$ cat src/rtl/apb_pkg.sv
// apb_pkg: shared types and default widths for the APB requester.
// Provides the FSM state enum, width defaults and the wait-timer width.
package apb_pkg;

    typedef enum logic [1:0] {
        IDLE   = 2'd0,
        SETUP  = 2'd1,
        ACCESS = 2'd2
    } apb_state_t;

    localparam int A_WIDTH_DEF = 8;
    localparam int D_WIDTH_DEF = 8;

    // Timeout limit is at most 2^16-1, so 16 bits always hold it.
    localparam int TMO_W = 16;

endpackage

$ cat src/rtl/apb_master_if.sv
// apb_master_if: local command/response port plus APB bus signals.
// master modport is the requester view; slave is the environment view.
interface apb_master_if
    import apb_pkg::*;
#(
    parameter int A_WIDTH = A_WIDTH_DEF,
    parameter int D_WIDTH = D_WIDTH_DEF
) ();

    logic               cmd_valid;
    logic               cmd_ready;
    logic               cmd_write;
    logic [A_WIDTH-1:0] cmd_addr;
    logic [D_WIDTH-1:0] cmd_wdata;

    logic               rsp_valid;
    logic [D_WIDTH-1:0] rsp_rdata;
    logic               rsp_err;

    logic               p_sel;
    logic               p_enable;
    logic               p_write;
    logic [A_WIDTH-1:0] p_addr;
    logic [D_WIDTH-1:0] wr_data;
    logic [D_WIDTH-1:0] rd_data;
    logic               p_ready;

    modport master (
        input  cmd_valid, cmd_write, cmd_addr, cmd_wdata,
        input  rd_data, p_ready,
        output cmd_ready, rsp_valid, rsp_rdata, rsp_err,
        output p_sel, p_enable, p_write, p_addr, wr_data
    );

    modport slave (
        output cmd_valid, cmd_write, cmd_addr, cmd_wdata,
        output rd_data, p_ready,
        input  cmd_ready, rsp_valid, rsp_rdata, rsp_err,
        input  p_sel, p_enable, p_write, p_addr, wr_data
    );

endinterface

$ cat src/rtl/apb_wait_timer.sv
// apb_wait_timer: saturating ACCESS-phase wait counter.
// Ports: clk, rst_n (sync, active-low), clr, en in; expired out.
module apb_wait_timer
    import apb_pkg::*;
#(
    parameter int W     = TMO_W,
    parameter int LIMIT = 16
) (
    input  logic clk,
    input  logic rst_n,
    input  logic clr,
    input  logic en,
    output logic expired
);

    localparam logic [W-1:0] LAST = W'(LIMIT - 1);
    localparam logic [W-1:0] MAX  = W'(LIMIT);

    logic [W-1:0] cnt_q, cnt_d;

    always_comb begin
        cnt_d = cnt_q;
        if (clr) begin
            cnt_d = '0;
        end else if (en && cnt_q != MAX) begin
            cnt_d = cnt_q + 1'b1;
        end
    end

    // High on the wait cycle whose edge brings the count to LIMIT.
    assign expired = en && (cnt_q >= LAST);

    always_ff @(posedge clk) begin
        if (!rst_n) begin
            cnt_q <= '0;
        end else begin
            cnt_q <= cnt_d;
        end
    end

endmodule

$ cat src/rtl/apb_master.sv
// apb_master: APB requester sequencing SETUP/ACCESS for one local command.
// Ports: p_clk, p_rstn (sync, active-low), bus (apb_master_if.master).
// Optional macro APB_TIMEOUT_EN: abort ACCESS after TIMEOUT_CYCLES waits.
module apb_master
    import apb_pkg::*;
#(
    parameter int A_WIDTH        = A_WIDTH_DEF,
    parameter int D_WIDTH        = D_WIDTH_DEF,
    parameter int TIMEOUT_CYCLES = 16
) (
    input  logic            p_clk,
    input  logic            p_rstn,
    apb_master_if.master    bus
);

    if (TIMEOUT_CYCLES < 1 || TIMEOUT_CYCLES > 65535) begin : g_bad_tmo
        $error("apb_master: TIMEOUT_CYCLES out of range");
    end

    apb_state_t         state_q, state_d;
    logic               p_sel_q, p_sel_d;
    logic               p_enable_q, p_enable_d;
    logic               p_write_q, p_write_d;
    logic [A_WIDTH-1:0] p_addr_q, p_addr_d;
    logic [D_WIDTH-1:0] wr_data_q, wr_data_d;
    logic               rsp_valid_q, rsp_valid_d;
    logic [D_WIDTH-1:0] rsp_rdata_q, rsp_rdata_d;

`ifdef APB_TIMEOUT_EN
    logic rsp_err_q, rsp_err_d;
    logic tmo_expired;

    // Cleared during SETUP so every ACCESS starts from zero.
    apb_wait_timer #(
        .W     (TMO_W),
        .LIMIT (TIMEOUT_CYCLES)
    ) u_timer (
        .clk     (p_clk),
        .rst_n   (p_rstn),
        .clr     (state_q == SETUP),
        .en      (state_q == ACCESS && !bus.p_ready),
        .expired (tmo_expired)
    );
`endif

    always_comb begin
        state_d     = state_q;
        p_sel_d     = p_sel_q;
        p_enable_d  = p_enable_q;
        p_write_d   = p_write_q;
        p_addr_d    = p_addr_q;
        wr_data_d   = wr_data_q;
        rsp_valid_d = 1'b0;
        rsp_rdata_d = rsp_rdata_q;
`ifdef APB_TIMEOUT_EN
        rsp_err_d   = 1'b0;
`endif
        unique case (state_q)
            IDLE: begin
                if (bus.cmd_valid) begin
                    p_write_d = bus.cmd_write;
                    p_addr_d  = bus.cmd_addr;
                    wr_data_d = bus.cmd_wdata;
                    p_sel_d   = 1'b1;
                    state_d   = SETUP;
                end
            end
            SETUP: begin
                p_enable_d = 1'b1;
                state_d    = ACCESS;
            end
            ACCESS: begin
                // Ready has priority over a timeout on the same cycle.
                if (bus.p_ready) begin
                    p_sel_d     = 1'b0;
                    p_enable_d  = 1'b0;
                    rsp_valid_d = 1'b1;
                    if (!p_write_q) begin
                        rsp_rdata_d = bus.rd_data;
                    end
                    state_d     = IDLE;
                end
`ifdef APB_TIMEOUT_EN
                else if (tmo_expired) begin
                    p_sel_d     = 1'b0;
                    p_enable_d  = 1'b0;
                    rsp_valid_d = 1'b1;
                    rsp_err_d   = 1'b1;
                    rsp_rdata_d = '0;
                    state_d     = IDLE;
                end
`endif
            end
            default: begin
                p_sel_d    = 1'b0;
                p_enable_d = 1'b0;
                state_d    = IDLE;
            end
        endcase
    end

    always_ff @(posedge p_clk) begin
        if (!p_rstn) begin
            state_q     <= IDLE;
            p_sel_q     <= 1'b0;
            p_enable_q  <= 1'b0;
            p_write_q   <= 1'b0;
            p_addr_q    <= '0;
            wr_data_q   <= '0;
            rsp_valid_q <= 1'b0;
            rsp_rdata_q <= '0;
        end else begin
            state_q     <= state_d;
            p_sel_q     <= p_sel_d;
            p_enable_q  <= p_enable_d;
            p_write_q   <= p_write_d;
            p_addr_q    <= p_addr_d;
            wr_data_q   <= wr_data_d;
            rsp_valid_q <= rsp_valid_d;
            rsp_rdata_q <= rsp_rdata_d;
        end
    end

`ifdef APB_TIMEOUT_EN
    always_ff @(posedge p_clk) begin
        if (!p_rstn) begin
            rsp_err_q <= 1'b0;
        end else begin
            rsp_err_q <= rsp_err_d;
        end
    end

    assign bus.rsp_err = rsp_err_q;
`else
    assign bus.rsp_err = 1'b0;
`endif

    assign bus.cmd_ready = (state_q == IDLE);
    assign bus.rsp_valid = rsp_valid_q;
    assign bus.rsp_rdata = rsp_rdata_q;
    assign bus.p_sel     = p_sel_q;
    assign bus.p_enable  = p_enable_q;
    assign bus.p_write   = p_write_q;
    assign bus.p_addr    = p_addr_q;
    assign bus.wr_data   = wr_data_q;

endmodule
$ cat src/flat_wrapper.sv
// flat-port wrapper written by rule: the top's interface ports become plain ports
module apb_master_flat import apb_pkg::*;
#(
    parameter int A_WIDTH        = A_WIDTH_DEF,
    parameter int D_WIDTH        = D_WIDTH_DEF,
    parameter int TIMEOUT_CYCLES = 16
)
  (p_clk, p_rstn, bus_cmd_valid, bus_cmd_write, bus_cmd_addr, bus_cmd_wdata, bus_rd_data, bus_p_ready, bus_cmd_ready, bus_rsp_valid, bus_rsp_rdata, bus_rsp_err, bus_p_sel, bus_p_enable, bus_p_write, bus_p_addr, bus_wr_data);
  apb_master_if #(.A_WIDTH(A_WIDTH), .D_WIDTH(D_WIDTH)) bus_i ();
  input  logic p_clk;
  input  logic p_rstn;
  input wire logic [$bits(bus_i.cmd_valid)-1:0] bus_cmd_valid;
  input wire logic [$bits(bus_i.cmd_write)-1:0] bus_cmd_write;
  input wire logic [$bits(bus_i.cmd_addr)-1:0] bus_cmd_addr;
  input wire logic [$bits(bus_i.cmd_wdata)-1:0] bus_cmd_wdata;
  input wire logic [$bits(bus_i.rd_data)-1:0] bus_rd_data;
  input wire logic [$bits(bus_i.p_ready)-1:0] bus_p_ready;
  output wire logic [$bits(bus_i.cmd_ready)-1:0] bus_cmd_ready;
  output wire logic [$bits(bus_i.rsp_valid)-1:0] bus_rsp_valid;
  output wire logic [$bits(bus_i.rsp_rdata)-1:0] bus_rsp_rdata;
  output wire logic [$bits(bus_i.rsp_err)-1:0] bus_rsp_err;
  output wire logic [$bits(bus_i.p_sel)-1:0] bus_p_sel;
  output wire logic [$bits(bus_i.p_enable)-1:0] bus_p_enable;
  output wire logic [$bits(bus_i.p_write)-1:0] bus_p_write;
  output wire logic [$bits(bus_i.p_addr)-1:0] bus_p_addr;
  output wire logic [$bits(bus_i.wr_data)-1:0] bus_wr_data;
  assign bus_i.cmd_valid = bus_cmd_valid;
  assign bus_i.cmd_write = bus_cmd_write;
  assign bus_i.cmd_addr = bus_cmd_addr;
  assign bus_i.cmd_wdata = bus_cmd_wdata;
  assign bus_i.rd_data = bus_rd_data;
  assign bus_i.p_ready = bus_p_ready;
  assign bus_cmd_ready = bus_i.cmd_ready;
  assign bus_rsp_valid = bus_i.rsp_valid;
  assign bus_rsp_rdata = bus_i.rsp_rdata;
  assign bus_rsp_err = bus_i.rsp_err;
  assign bus_p_sel = bus_i.p_sel;
  assign bus_p_enable = bus_i.p_enable;
  assign bus_p_write = bus_i.p_write;
  assign bus_p_addr = bus_i.p_addr;
  assign bus_wr_data = bus_i.wr_data;
  apb_master #(.A_WIDTH(A_WIDTH), .D_WIDTH(D_WIDTH), .TIMEOUT_CYCLES(TIMEOUT_CYCLES)) u_core (.p_clk(p_clk), .p_rstn(p_rstn), .bus(bus_i));
endmodule
$ cat config.mk
export PLATFORM = asap7
export DESIGN_NAME = apb_master_flat
export DESIGN_NICKNAME = d
export VERILOG_FILES = /design/src/rtl/apb_pkg.sv /design/src/rtl/apb_master_if.sv /design/src/rtl/apb_wait_timer.sv /design/src/rtl/apb_master.sv /design/src/flat_wrapper.sv
export SDC_FILE = /design/constraint.sdc
export NUM_CORES = 1
export LEC_CHECK = 0
export ABC_AREA = 1
export CAP_MARGIN = 20
export CORE_UTILIZATION = 25
export CORNER = TC
export CTS_CLUSTER_SIZE = 16
export DETAILED_ROUTE_END_ITERATION = 8
export DONT_BUFFER_PORTS = 1
export PLACE_DENSITY = 0.45
export RECOVER_POWER = 100
export SYNTH_ARGS = -nofsm -noshare
export SYNTH_HDL_FRONTEND = slang
export SYNTH_SLANG_ARGS = --single-unit
$ cat constraint.sdc
# times in ps, capacitances in fF
create_clock -name p_clk -period 205 [get_ports p_clk]
set_input_delay 20.5 -clock p_clk [delete_from_list [all_inputs] [get_ports p_clk]]
set_output_delay 20.5 -clock p_clk [all_outputs]
set_load 0.5 [all_outputs]
$ cat asap7_excerpts/config.mk
# Excerpt of asap7/config.mk
# A value set with ?= is a default, which the design's own settings replace.
export DONT_USE_CELLS          = *x1p*_ASAP7* *xp*_ASAP7*
export DONT_USE_CELLS          += SDF* ICG*
export MIN_ROUTING_LAYER       ?= M2
export MIN_CLK_ROUTING_LAYER   ?= M4
export MAX_ROUTING_LAYER       ?= M7
$ cat asap7_excerpts/tech.lef
# Excerpt of asap7/lef/asap7_tech_1x_201209.lef
LAYER M1
  TYPE ROUTING ;
  DIRECTION VERTICAL ;
  PITCH 0.036 ;
  WIDTH 0.018 ;
END M1
LAYER M2
  TYPE ROUTING ;
  DIRECTION HORIZONTAL ;
  WIDTH 0.018 ;
  PITCH 0.045 0.036 ;
END M2
LAYER M3
  TYPE ROUTING ;
  DIRECTION VERTICAL ;
  PITCH 0.036 ;
  WIDTH 0.018 ;
END M3
LAYER M4
  TYPE ROUTING ;
  DIRECTION HORIZONTAL ;
  PITCH 0.048 ;
  WIDTH 0.024 ;
END M4
LAYER M5
  TYPE ROUTING ;
  DIRECTION VERTICAL ;
  PITCH 0.048 ;
  WIDTH 0.024 ;
END M5
LAYER M6
  TYPE ROUTING ;
  DIRECTION HORIZONTAL ;
  PITCH 0.064 ;
  WIDTH 0.032 ;
END M6
LAYER M7
  TYPE ROUTING ;
  DIRECTION VERTICAL ;
  PITCH 0.064 ;
  WIDTH 0.032 ;
  TYPE ROUTING ;
  DIRECTION VERTICAL ;
END M7
# Excerpt of asap7/lef/asap7sc7p5t_28_R_1x_220121a.lef
SITE asap7sc7p5t
  CLASS CORE ;
  SIZE 0.054 BY 0.270 ;
END asap7sc7p5t
$ cat asap7_excerpts/setRC.tcl
# Excerpt of asap7/setRC.tcl
# kohm/um and fF/um, for estimates until the routed wires are extracted.
set_layer_rc -layer M2 -resistance 4.62311E-02 -capacitance 1.84542E-01
set_layer_rc -layer M3 -resistance 3.63251E-02 -capacitance 1.53955E-01
set_layer_rc -layer M4 -resistance 2.03083E-02 -capacitance 1.89434E-01
set_layer_rc -layer M5 -resistance 1.93005E-02 -capacitance 1.71593E-01
set_layer_rc -layer M6 -resistance 1.18619E-02 -capacitance 1.76146E-01
set_layer_rc -layer M7 -resistance 1.25311E-02 -capacitance 1.47030E-01
set_wire_rc -signal -resistance 3.23151E-02 -capacitance 1.73323E-01
set_wire_rc -clock -resistance 5.13971E-02 -capacitance 1.44549E-01
$ cat asap7_excerpts/cells.lib
/* An excerpt, not the whole library; the values are those that the flow read. Cells: for some kinds
   of gate, the type with the most instances after synthesis of the first run. Some cells of the
   worst setup path after layout of the first run are included. Some of that path's arcs have their
   delay table, with only the index points near the path's slews and loads. All files have the units
   and conditions of the first. Everything else is left out. */
/* asap7/lib/NLDM/asap7sc7p5t_INVBUF_RVT_TT_nldm_220122.lib.gz */
library (asap7sc7p5t_INVBUF_RVT_TT_nldm_211120) {
  delay_model : table_lookup;
  capacitive_load_unit (1,ff);
  leakage_power_unit : "1pW";
  time_unit : "1ps";
  voltage_unit : "1V";
  nom_temperature : 25;
  nom_voltage : 0.7;
  operating_conditions (PVT_0P7V_25C) {
    process : 1;
    temperature : 25;
    voltage : 0.7;
  }
  lu_table_template (delay_template_7x7_x1) {
    variable_1 : input_net_transition;
    variable_2 : total_output_net_capacitance;
  }
  cell (BUFx3_ASAP7_75t_R) {
    area : 0.08748;
    pin (Y) {
      direction : output;
      function : "A";
      timing () {
        related_pin : "A";
        timing_sense : positive_unate;
        timing_type : combinational;
        cell_rise (delay_template_7x7_x1) {
          index_1 ("20, 40, 80");
          index_2 ("1.44, 2.88, 5.76");
          values ( \
            "20.3993, 22.7706, 26.961", \
            "25.6271, 28.069, 32.3295", \
            "32.6833, 35.2581, 39.5581" \
          );
        }
      }
    }
    pin (A) {
      direction : input;
      capacitance : 0.62959;
      rise_capacitance : 0.62959;
      fall_capacitance : 0.629566;
    }
  }
  cell (INVx1_ASAP7_75t_R) {
    area : 0.04374;
    leakage_power () {
      value : 51.1588;
    }
    pin (Y) {
      direction : output;
      function : "!A";
    }
    pin (A) {
      direction : input;
      capacitance : 0.619928;
      rise_capacitance : 0.619928;
      fall_capacitance : 0.619647;
    }
  }
}
/* asap7/lib/NLDM/asap7sc7p5t_OA_RVT_TT_nldm_211120.lib.gz */
library (asap7sc7p5t_OA_RVT_TT_nldm_211120) {
  lu_table_template (delay_template_7x7_x1) {
    variable_1 : input_net_transition;
    variable_2 : total_output_net_capacitance;
  }
  cell (OAI21x1_ASAP7_75t_R) {
    area : 0.11664;
    leakage_power () {
      value : 140.085;
    }
    pin (Y) {
      direction : output;
      function : "(!A1 * !A2) + (!B)";
      timing () {
        related_pin : "A2";
        timing_sense : negative_unate;
        timing_type : combinational;
        cell_fall (delay_template_7x7_x1) {
          index_1 ("20, 40, 80");
          index_2 ("0.72, 1.44, 2.88, 5.76");
          values ( \
            "11.1191, 13.4981, 17.8524, 26.0543", \
            "14.0621, 16.9359, 21.9755, 30.9006", \
            "17.9028, 21.7487, 28.0838, 38.6772" \
          );
        }
      }
    }
    pin (A1) {
      direction : input;
      capacitance : 1.1124;
      rise_capacitance : 1.1124;
      fall_capacitance : 1.09705;
    }
    pin (A2) {
      direction : input;
      capacitance : 0.952497;
      rise_capacitance : 0.952497;
      fall_capacitance : 0.952422;
    }
    pin (B) {
      direction : input;
      capacitance : 1.25069;
      rise_capacitance : 1.24855;
      fall_capacitance : 1.25069;
    }
  }
}
/* asap7/lib/NLDM/asap7sc7p5t_SEQ_RVT_TT_nldm_220123.lib */
library (asap7sc7p5t_SEQ_RVT_TT_nldm_220123) {
  cell (DFFHQNx1_ASAP7_75t_R) {
    area : 0.2916;
    leakage_power () {
      value : 229.737;
    }
    pin (QN) {
      direction : output;
      function : "IQN";
    }
    pin (CLK) {
      direction : input;
      capacitance : 0.474736;
      rise_capacitance : 0.474467;
      fall_capacitance : 0.474736;
    }
    pin (D) {
      direction : input;
      capacitance : 0.558822;
      rise_capacitance : 0.558822;
      fall_capacitance : 0.555706;
    }
    ff (IQN,IQNN) {
      clocked_on : "CLK";
      next_state : "!D";
    }
  }
}
/* asap7/lib/NLDM/asap7sc7p5t_SIMPLE_RVT_TT_nldm_211120.lib.gz */
library (asap7sc7p5t_SIMPLE_RVT_TT_nldm_211120) {
  lu_table_template (delay_template_7x7_x1) {
    variable_1 : input_net_transition;
    variable_2 : total_output_net_capacitance;
  }
  cell (AND2x2_ASAP7_75t_R) {
    area : 0.08748;
    leakage_power () {
      value : 149.786;
    }
    pin (Y) {
      direction : output;
      function : "(A * B)";
    }
    pin (A) {
      direction : input;
      capacitance : 0.483326;
      rise_capacitance : 0.483326;
      fall_capacitance : 0.470103;
    }
    pin (B) {
      direction : input;
      capacitance : 0.526322;
      rise_capacitance : 0.526025;
      fall_capacitance : 0.526322;
    }
  }
  cell (NAND3x2_ASAP7_75t_R) {
    area : 0.2916;
    pin (Y) {
      direction : output;
      function : "(!A) + (!B) + (!C)";
      timing () {
        related_pin : "A";
        timing_sense : negative_unate;
        timing_type : combinational;
        cell_rise (delay_template_7x7_x1) {
          index_1 ("40, 80");
          index_2 ("1.44, 2.88, 5.76");
          values ( \
            "19.9792, 24.3837, 31.6093", \
            "27.0679, 33.1407, 42.8769" \
          );
        }
      }
    }
    pin (A) {
      direction : input;
      capacitance : 2.64384;
      rise_capacitance : 2.63564;
      fall_capacitance : 2.64384;
    }
    pin (B) {
      direction : input;
      capacitance : 2.58437;
      rise_capacitance : 2.58437;
      fall_capacitance : 2.48256;
    }
    pin (C) {
      direction : input;
      capacitance : 2.38467;
      rise_capacitance : 2.38467;
      fall_capacitance : 2.26772;
    }
  }
  cell (NOR2x2_ASAP7_75t_R) {
    area : 0.1458;
    leakage_power () {
      value : 164.126;
    }
    pin (Y) {
      direction : output;
      function : "(!A * !B)";
      timing () {
        related_pin : "B";
        timing_sense : negative_unate;
        timing_type : combinational;
        cell_rise (delay_template_7x7_x1) {
          index_1 ("20, 40, 80");
          index_2 ("1.44, 2.88");
          values ( \
            "12.4282, 16.01", \
            "15.8227, 20.4957", \
            "20.1114, 26.5314" \
          );
        }
      }
    }
    pin (A) {
      direction : input;
      capacitance : 1.93079;
      rise_capacitance : 1.86264;
      fall_capacitance : 1.93079;
    }
    pin (B) {
      direction : input;
      capacitance : 2.05083;
      rise_capacitance : 2.05083;
      fall_capacitance : 2.04352;
    }
  }
}
* Word level (Yosys, flattened, before mapping)
Cells that the tools add are included.
** Word-level totals
- Flip-flop bits (word level) :: 30
- Output and inout port bits :: 30
- Input port bits :: 29
- Logic and storage cells :: 30
** Cells by class
- Mux-type cells :: 8
- Reductions and logical operators :: 7
- Eq/ne operators :: 4
- Bitwise gates (word level) :: 3
** Operator list (count)
- $reduce_and A2 Y1 :: 4
- $pmux W1 S3 :: 2
- $pmux W2 S3 :: 1
- $reduce_and A3 Y1 :: 2
- $mux W2 :: 2
- $ne A2 B2 Y1 const B :: 2
- $mux W1 :: 3
- $not A1 Y1 :: 3
- $eq A2 B1 Y1 const B :: 1
- $eq A2 B2 Y1 const B :: 1
- $logic_not A2 Y1 :: 1

* Longest topological paths before layout
Gate-level depths: netlist of the first run.
- Depth in word-level cells :: 3
- Gate-level depth with buffers :: 5

* Worst setup path after synthesis of the first run
Ideal clock, no wire load.
- Kind :: reg2reg
- From :: register u_core.state_q[0]
- To :: register u_core.p_addr_q[0], in the netlist u_core.bus.p_addr[0]
- Path slack :: 9.6 ps
- Library setup time :: 20.4 ps
- Clock period less this slack :: 195.4 ps
- Stages on the path, launching flop included :: 5
- Arrival :: 175.1 ps
- Path buffers :: 1
- Cell sequence :: DFFHQNx1 NAND3x2 BUFx6f OAI21x1 NOR2x2
** Between the ends
- Longest elaborated chain between the ends :: 2
** Ends and longest elaborated chain
- from (decl) :: line apb_master.sv:20 : apb_state_t state_q, state_d;
- from (signal assigned) :: line apb_master.sv:113 : state_q <= state_d;
- $logic_not A2 Y1 :: line apb_master.sv:58 : unique case (state_q)
- $reduce_and A2 Y1 (no source line)
- to (signal assigned) :: line apb_master.sv:117 : p_addr_q <= p_addr_d;
- to (decl) :: line apb_master.sv:24 : logic [A_WIDTH-1:0] p_addr_q, p_addr_d;
Every way passes these cells.
A chain may end at the register's enable or synchronous reset.

* Worst setup path after layout of the first run
- From :: register u_core.state_q[1]
- To :: register u_core.wr_data_q[1], in the netlist u_core.bus.wr_data[1]
** Between the ends
- Longest elaborated chain between the ends :: 2
** Ends and longest elaborated chain
- $logic_not A2 Y1 :: line apb_master.sv:58
- $reduce_and A2 Y1 (no source line)
- to (signal assigned) :: line apb_master.sv:118 : wr_data_q <= wr_data_d;
- to (decl) :: line apb_master.sv:25 : logic [D_WIDTH-1:0] wr_data_q, wr_data_d;
Every way passes these cells.

* Cells and area after synthesis of the first run, for the excerpt's cell types
** Instances and area
- DFFHQNx1 :: count 30, area of all instances 8.748 sq um
- INVx1 :: count 28, area of all instances 1.225 sq um
- OAI21x1 :: count 26, area of all instances 3.033 sq um
- AND2x2 :: count 18, area of all instances 1.575 sq um
- NOR2x2 :: count 12, area of all instances 1.750 sq um
- BUFx3 :: count 2, area of all instances 0.175 sq um
- NAND3x2 :: count 1, area of all instances 0.292 sq um
- other types (13) :: count 45, area of all instances 5.074 sq um
- total :: count 162, area of all instances 21.870 sq um

* Slew, load and delay along the final worst setup path of the first run
Extracted parasitics: loads include the wires, and delays are computed at the effective capacitance, not at the whole load.
** Start of the path
- Kind :: reg2reg
- Clock arrival at the launching flip-flop :: 49.6 ps
** Arcs
- DFFHQNx2 :: timing arc CLK -> QN, edge in and out rise -> fall, wire delay to the input 0.0 ps, slew at the input 30.2 ps, load capacitance 6.52 fF, cell delay 82.0 ps, output arrival 131.6 ps
- NAND3x2 :: timing arc A -> Y, edge in and out fall -> rise, wire delay to the input 0.3 ps, slew at the input 44.0 ps, load capacitance 2.87 fF, cell delay 25.1 ps, output arrival 157.0 ps
- BUFx3 :: timing arc A -> Y, edge in and out rise -> rise, wire delay to the input 0.4 ps, slew at the input 26.3 ps, load capacitance 5.54 fF, cell delay 28.1 ps, output arrival 185.6 ps
- OAI21x1 :: timing arc A2 -> Y, edge in and out rise -> fall, wire delay to the input 0.5 ps, slew at the input 21.1 ps, load capacitance 2.12 fF, cell delay 15.7 ps, output arrival 201.8 ps
- NOR2x2 :: timing arc B -> Y, edge in and out fall -> rise, wire delay to the input 0.1 ps, slew at the input 41.4 ps, load capacitance 0.62 fF, cell delay 13.3 ps, output arrival 215.2 ps
- BUFx2 :: timing arc A -> Y, edge in and out rise -> rise, wire delay to the input 0.0 ps, slew at the input 15.6 ps, load capacitance 0.65 fF, cell delay 18.9 ps, output arrival 234.2 ps
** At the end point
- Arrival :: 234.2 ps
- Data required time :: 247.6 ps
- Path slack :: 13.3 ps

==> flow_summary.ini, run 1 <==
[drt]
viasPerCell = 4.92
drc = 0
detail-route-antenna-nets = 0
drt_wl_total_um = 423
via_count = 1406
routedWlPerCell_um = 1.48
dr.first_iter.drc_count = 25
dr.pass1.iters = 2

[yosys]
synth-main-ff-cell = DFFHQNx1
syn_avg_cell_area_um2 = 0.135
netlist_instances = 162
synth_largest_area_cell = DFFHQNx1
synth_area_leaders = DFFHQNx1 40%, OAI21x1 14%, NOR2x2 8.0%
synth_cell_types = 20
async_reset_ff_share_pct = 0
synth-seq-cells = 30
yosysSeqAreaShare_pct = 40.0
synthesis.nets = 191
synth.most_common_cell = DFFHQNx1
ys_warn_count = 1
syn-cell-area_um2 = 21.9
synth_commonest_cells = 30 x DFFHQNx1, 28 x INVx1, 26 x OAI21x1
synth_top_area_share_pct = 40.0

[timing]
fmax_ghz = 5.22
tightest_slew_ps = 138
slew_headroom_pct = 56.8
skew_ps = 3.89
whs_ps = 4.52
fin_setup_tns_ps = 0
hold_viol = 0
report.final.slew_viol_count = 0
rsz0062_at_grt = no
final.period_utilization_pct = 93.5
setup_ws_ps = 13.3
setup_viol = 0
period_minus_slack_ps = 192

[clock_network]
cts_tree = done
clk_path_buf_depth = 2
cts_made_buffers = 5
clk_latency_ps = 50
clkTransAtPathRegs_ps = 30
cts_sinks = 30
clockRootBuffer = BUFx2
htree_num_levels = 2

[worst_setup_path]
cp-end-kind = register
arrival_ps = 234
worst-path-max-fanout = 6
path_cells = NAND3x2, BUFx3, OAI21x1, NOR2x2, BUFx2
worst_setup_path_start_kind = register
cp.required_ps = 248
slowest_delay_ps = 82
critPathSlowestCell = DFFHQNx2
critPathKind = reg2reg

[power_and_ir_drop]
p_leak_nw = 21.8
ir_drop_v = 0.00307
power_density_mw_per_mm2 = 14200
power.total_mw = 0.396

[placed_design]
gp_congestion = 0.487
place_hpwl_um = 296
portBuffers = 0
place_area_um2 = 23.3
dp_slack_ps = 15.3
dp.cells = 225

[final_layout]
syn_to_final_growth_pct = 27.5
fillers = 426
fin_nets = 246
final_area_um2 = 27.9
multiInputGateArea_um2 = 10.7
regArea_um2 = 8.76
fin_cells = 286
drive_above_1_share_pct = 47.7
antenna_cells = 0
final_core_util_pct = 32.7

[job]
maxCapViolCount = 0

[floorplanning]
die-height_um = 11.4
rows = 34
core_area_um2 = 85.3
start_util_pct = 25.6
dieArea_um2 = 129
num_io_pins = 59
fp.dieW_um = 11.4

[grt]
grt_pass1_vias = 1485
grt_max_degree = 22
grt_first_pass_wirelength_um = 673
grt_use_total_pct = 4.32
grt-ovfl-total = 0

[outcome]
outcome = complete, no violations

[hold_path]
hold_path.class = in2reg
-- state kept, by name, summed over array words and instances, names as in the netlist --
name and flops:
u_core.bus.wr_data 8, u_core.bus.rsp_valid 1, u_core.bus.rsp_rdata 8, u_core.bus.p_addr 8, u_core.bus.p_write 1, u_core.state_q 2
u_core.bus.p_sel 1, u_core.bus.p_enable 1
-- path summary, 6_finish.rpt --
path                                         from                     to  slack, ps  cells past startpoint
worst min-delay path                bus_cmd_valid       u_core.bus.p_sel          5                      3
worst max register to register  u_core.state_q[1]  u_core.bus.wr_data[1]         13                      5
worst max-delay path            u_core.state_q[1]  u_core.bus.wr_data[1]         13                      5
worst min register to register   u_core.bus.p_sel       u_core.bus.p_sel         53                      1
-- power breakdown --
group	switching, mW	total, mW	leakage (nW)	internal [mW]
clock	0.0607	0.112	0.750	0.0513
sequential	0.00670	0.194	6.78	0.187
combinational	0.0491	0.0899	14.2	0.0408
-- metal layers --
layer / vias to the layer above / GRT usage (%) / routed length [µm]
M7: - / 0 / 0
M6: 0 / 0 / 0
M5: 0 / 2.75 / 38
M4: 37 / 2.08 / 36
M3: 74 / 7.41 / 177
M2: 697 / 9.30 / 170
M1: 598 / - / -
-- logic make-up (layout without fill, tap and decap cells) --
logic type | count (synthesis) | after routing | synth area share [%]
AOI/OAI and AO/OA | 36 | 36 | 19.1
DFF | 30 | 30 | 40.0
other | 1 | 1 | 0.200
buffers and inverters | 40 | 96 | 11.1
and+or+nand+nor | 55 | 55 | 29.6
-- layout by cell type, fill, tap and decap left out --
cell type and instances:
AND2x2 18, AND2x4 1, AND3x1 1, AOI21x1 9
BUFx2 58, BUFx3 2, BUFx4f 3, BUFx6f 2
DFFHQNx1 29, DFFHQNx2 1, INVx1 28, INVx2 3
NAND2x1 1, NAND2x2 2, NAND3x1 8, NAND3x2 1
NOR2x1 11, NOR2x2 12, OA21x2 1, OAI21x1 26
TIELOx1 1
-- worst max-delay path, delay by kind of cell, from the launching register on --
| kind | cells | cell delay, ps |
|---|---|---|
| flip-flops | 1 | 82 |
| buffers and inverters | 2 | 47 |
| AND/OR/NAND/NOR | 2 | 38 |
| AO/OA/AOI/OAI | 1 | 16 |
-- area by class of cell --
type | instances | share of cell area (%)
inverter | 31 | 5.02
tap | 68 | 7.11
timing repair buffer | 57 | 15.5
sequential | 30 | 31.4
clock buffer | 8 | 2.56
multi-input combinational | 91 | 38.2
tie | 1 | 0.157
-- timing repair --
action                     in CTS  in global routing
hold buffers                   53                  0
gates resized for setup         0                  1
setup endpoints to repair       0                  1
hold endpoints to repair       30                  0
setup buffers                   0                  0
Power figures use the tool's default switching activity.
==> run 2: changes to the inputs <==
--- a/config.mk
+++ b/config.mk
@@ -9,6 +9,7 @@
 export CAP_MARGIN = 20
 export CORE_UTILIZATION = 25
 export CORNER = TC
+export CTS_BUF_LIST = BUFx4_ASAP7_75t_R BUFx8_ASAP7_75t_R
 export CTS_CLUSTER_SIZE = 16
 export DETAILED_ROUTE_END_ITERATION = 8
 export DONT_BUFFER_PORTS = 1
==> run 2 against run 1 <==
- worst setup slack worse by 3.0 ps
- register-to-register slack got worse by 3 ps
- fmax down 1.5%
- sequential cell count unchanged
- critical path depth shrank 1
- utilization rose by 0.34 points
- critical endpoint is now u_core.state_q[1]
- largest cell class unchanged
- highest routed layer unchanged
==> flow_summary.ini, run 2 (synthesis gave the netlist of run 1 again) <==
[floorplanning]
fp.dieW_um = 11.4
rows = 34
core_area_um2 = 85.3
die-height_um = 11.4
num_io_pins = 59
dieArea_um2 = 129
start_util_pct = 25.6

[worst_setup_path]
ff2ff_setup_slack_ps = 10
path_cells = INVx1, NAND2x2, NOR2x1, OA21x2
worst_setup_path_start_kind = register
cp-end-kind = register
crit_buf_inv = 1
cp.required_ps = 248
arrival_ps = 238
critPathSlowestCell = DFFHQNx2
critPathTopFamily = flip-flops
critPathKind = reg2reg
slowest_delay_ps = 77
worst-path-max-fanout = 9

[timing]
final.period_utilization_pct = 95.0
fmax_ghz = 5.14
report.final.slew_viol_count = 0
setup_viol = 0
setup_ws_ps = 10.3
tightest_slew_ps = 139
slew_headroom_pct = 56.6
skew_ps = 2.40
period_minus_slack_ps = 195
fin_setup_tns_ps = 0
hold_viol = 0
whs_ps = 3.37
rsz0062_at_grt = no

[final_layout]
fin_nets = 246
layout_common_cells = 54 x BUFx2, 29 x INVx1, 29 x DFFHQNx1
antenna_cells = 0
final_core_util_pct = 33.1
syn_to_final_growth_pct = 28.9
drive_above_1_share_pct = 47.2
layout_commonest_cell = BUFx2

[clock_network]
clockRootBuffer = BUFx4
post-cts-setup-buffer-count = 0
cts_sinks = 30
clkTransAtPathRegs_ps = 19
htree_num_levels = 2
cts_tree = done
cts_made_buffers = 5
clk_path_buf_depth = 2
clk_latency_ps = 53

[grt]
grt_pass1_vias = 1484
grt_use_total_pct = 4.32
grt_first_pass_wirelength_um = 674
grt-ovfl-total = 0
grt_max_degree = 22

[power_and_ir_drop]
power.total_mw = 0.436
power_density_mw_per_mm2 = 15500
ir_drop_v = 0.00383
p_leak_nw = 22.3

[job]
maxCapViolCount = 0

[placed_design]
portBuffers = 0
place_hpwl_um = 296
dp_slack_ps = 15.3
gp_congestion = 0.487

[drt]
detail-route-antenna-nets = 0
route.m3.wl_um = 177
routedWlPerCell_um = 1.48
dr.first_iter.drc_count = 21
drt_wl_total_um = 422
dr.pass1.iters = 2
viasPerCell = 4.93
m4_length_um = 36
via_count = 1409
drc = 0
wl_m2_um = 170

[hold_path]
hold_path.class = in2reg

[outcome]
outcome = complete, no violations
[run 2: cell count changes in the layout (fill, tap and decap cells not counted)]
| cell | previous run | this run |
|---|---|---|
| BUFx4 | 0 | 5 |
| INVx2 | 3 | 2 |
| BUFx8 | 0 | 3 |
| BUFx4f | 3 | 0 |
| INVx1 | 28 | 29 |
| BUFx2 | 58 | 54 |
| BUFx3 | 2 | 1 |
[run 2: layout make-up]
type | count | area [µm²]
timing repair buffer | 57 | 4.32
fill | 432 | 57.1
sequential | 30 | 8.76
multi-input combinational | 91 | 10.7
inverter | 31 | 1.39
clock buffer | 8 | 1.04
tap | 68 | 1.98
tie | 1 | 0.0437
[run 2: worst paths after layout]
check,to,from,depth (start not counted)
min reg2reg,u_core.bus.p_sel,u_core.bus.p_sel,1
max reg2reg,u_core.state_q[1],u_core.state_q[1],4
max,u_core.state_q[1],u_core.state_q[1],4
min,u_core.bus.p_sel,bus_cmd_valid,3
[run 2: what timing repair did]
| action | CTS | global route |
|---|---|---|
| endpoints found under the setup margin | 0 | 3 |
| hold buffers | 53 | 0 |
| resized for setup | 0 | 1 |
| hold endpoints to repair | 30 | 0 |
[run 2: metrics by stage]
step / instances / instance area [µm²]
2_1_floorplan: 162 / 21.9
3_3_place_gp: 225 / 23.3
3_5_place_dp: 225 / 23.3
4_1_cts: 286 / 28.2
5_1_grt: 286 / 28.2
6_report: 286 / 28.2
[run 2: power breakdown]
group          switching (mW)  internal, mW
Clock                  0.0594        0.0926
Sequential            0.00661         0.188
Combinational          0.0492        0.0410
[run 2: worst reg2reg max path, stage delays in order, from the launching register on]
cell and delay [ps]:
DFFHQNx2 77, INVx1 35, NAND2x2 33, NOR2x1 16, OA21x2 23
[run 2: per-layer routing]
layer	track usage, %	vias to the layer above	share of wire, %
M7	0	-	0
M6	0	0	0
M5	2.75	0	9.0
M4	2.08	38	8.5
M3	7.38	72	42
M2	9.33	701	40
M1	-	598	-
==> run 3: changes to the inputs <==
--- a/config.mk
+++ b/config.mk
@@ -13,7 +13,7 @@
 export CTS_CLUSTER_SIZE = 16
 export DETAILED_ROUTE_END_ITERATION = 8
 export DONT_BUFFER_PORTS = 1
-export PLACE_DENSITY = 0.45
+export PLACE_DENSITY = 0.51
 export RECOVER_POWER = 100
 export SYNTH_ARGS = -nofsm -noshare
 export SYNTH_HDL_FRONTEND = slang
==> constraint.sdc (replaced) <==
# times in ps, capacitances in fF
create_clock -name p_clk -period 230 [get_ports p_clk]
set_input_delay 23 -clock p_clk [delete_from_list [all_inputs] [get_ports p_clk]]
set_output_delay 23 -clock p_clk [all_outputs]
set_load 0.5 [all_outputs]
==> run 3 against run 2 <==
- worst hold slack improved by 2.6 ps
- power fell by 14%
- combinational power fell by 6.8%
- clock-buffer cell count fell by 1
- critical path type unchanged
- largest cell class unchanged
==> flow_summary.ini, run 3 (synthesis gave the netlist of run 1 again) <==
[clock_network]
clockRootBuffer = BUFx4
htree_num_levels = 2
clk_latency_ps = 53
cts_sinks = 30
post-cts-setup-buffer-count = 0
clkTransAtPathRegs_ps = 20
cts_tree = done
cts_made_buffers = 5
clk_path_buf_depth = 2

[power_and_ir_drop]
swShare_pct = 27.4
p_sw_mw = 0.102
p_clk_share_pct = 30.9
pwr-share-seq_pct = 46.6
p_leak_nw = 23.1
ir_drop_v = 0.00217
comb_power_share_pct = 22.5
power_density_mw_per_mm2 = 12900
internal_power_mw = 0.271

[timing]
fmax_ghz = 4.55
hold_viol = 0
whs_ps = 5.94
setup_viol = 0
period_minus_slack_ps = 220
fin_setup_tns_ps = 0
tightest_slew_ps = 67.5
rsz0062_at_grt = no
skew_ps = 2.63
final.period_utilization_pct = 95.5
report.final.slew_viol_count = 0
slew_headroom_pct = 78.9

[worst_setup_path]
critPathKind = reg2reg
crit_top_cell = BUFx2
slowest_delay_ps = 80
worst-path-max-fanout = 23
critPathTopFamily = flip-flops
cp.required_ps = 272
arrival_ps = 261
path_cells = NAND3x2, BUFx6f, OAI21x1, BUFx2, NOR2x2, BUFx2
cp-end-kind = register
crit_buf_inv = 3
worst_setup_path_start_kind = register
critPathSlowestCell = DFFHQNx2

[drt]
m4_length_um = 32
via_count = 1501
dr.pass1.iters = 2
route.m3.wl_um = 202
drt_wl_total_um = 424
dr.first_iter.drc_count = 9
wl_m2_um = 159
viasPerCell = 4.99
routedWlPerCell_um = 1.41
detail-route-antenna-nets = 0
drc = 0

[final_layout]
fillers = 422
layout_commonest_cell = BUFx2
antenna_cells = 0
layout_common_cells = 70 x BUFx2, 30 x INVx1, 29 x DFFHQNx1
fin_nets = 261
drive_above_1_share_pct = 50.2
syn_to_final_growth_pct = 32.6

[placed_design]
place_hpwl_um = 295
portBuffers = 0
gp_congestion = 0.510

[floorplanning]
rows = 34
dieArea_um2 = 129
core_area_um2 = 85.3
num_io_pins = 59
fp.dieW_um = 11.4
die-height_um = 11.4
start_util_pct = 25.6

[grt]
grt-ovfl-total = 0
grt_max_degree = 24
grt_use_total_pct = 4.35
grt_pass1_vias = 1647
grt_first_pass_wirelength_um = 690

[outcome]
outcome = complete, no violations

[hold_path]
hold_path.class = in2reg

[job]
maxCapViolCount = 0
## run 3: cell types whose count changed in the layout (fill, tap and decap cells not counted)
cell	change
BUFx4	+1
INVx1	+1
BUFx8	-2
BUFx2	+16
BUFx6f	-1
## run 3: power by group through the flow
stage          clock, mW  sequential, mW  combinational [mW]
2_1_floorplan          0           0.179              0.0622
3_3_place_gp           0           0.180              0.0583
3_5_place_dp           0           0.180              0.0592
4_1_cts            0.119           0.174              0.0845
5_1_grt            0.123           0.175              0.0888
6_report           0.115           0.174              0.0840
## run 3: final timing paths
check / from / end / slack (ps) / cells past startpoint
worst min register to register: u_core.bus.p_sel / u_core.bus.p_sel / 54 / 1
worst min-delay path: p_rstn / u_core.bus.p_write / 6 / 4
worst max-delay path: u_core.state_q[0] / u_core.bus.p_addr[6] / 10 / 6
worst max register to register: u_core.state_q[0] / u_core.bus.p_addr[6] / 10 / 6
## run 3: cell type report
class                   instances  area [µm²]  area share, %
well taps                      68        1.98           6.84
clock buffers                   7       0.787           2.71
multi-input cells              91        10.7           36.8
inverters                      31        1.37           4.73
clock inverters                 1      0.0583          0.201
tie cells                       1      0.0437          0.151
flip-flops and latches         30        8.76           30.2
repair buffers                 72        5.34           18.4
## run 3: worst reg2reg max path, stage by stage (launching register included)
cell and delay, ps:
DFFHQNx2 80, NAND3x2 27, BUFx6f 30, OAI21x1 23, BUFx2 23, NOR2x2 9, BUFx2 17
## run 3: metal layers
layer,vias up,part of all wire [%],GRT usage [%]
M3,70,48,8.86
M4,38,7.5,1.85
M6,0,0,0
M2,765,38,8.18
M5,0,7.3,2.42
M7,-,0,0
M1,628,-,-
## run 3: timing repair
action                     in CTS  in global routing
gates resized for setup         0                  1
setup endpoints to repair       0                 12
hold buffers                   69                  1
hold endpoints to repair       30                  1
## run 3: metrics by stage
| step | instances | cell area (µm²) | power (mW) | util [%] | setup WS (ps) |
|---|---|---|---|---|---|
| floorplan | 162 | 21.9 | 0.241 | - | 34.6 |
| global placement | 223 | 23.1 | 0.238 | 27.1 | 35.4 |
| detailed placement | 223 | 23.1 | 0.239 | 27.1 | 33.8 |
| CTS | 300 | 28.9 | 0.378 | 33.9 | 5.88 |
| global route | 301 | 29.0 | 0.387 | 34.0 | 5.28 |
| finish | 301 | 29.0 | 0.374 | 34.0 | 10.4 |
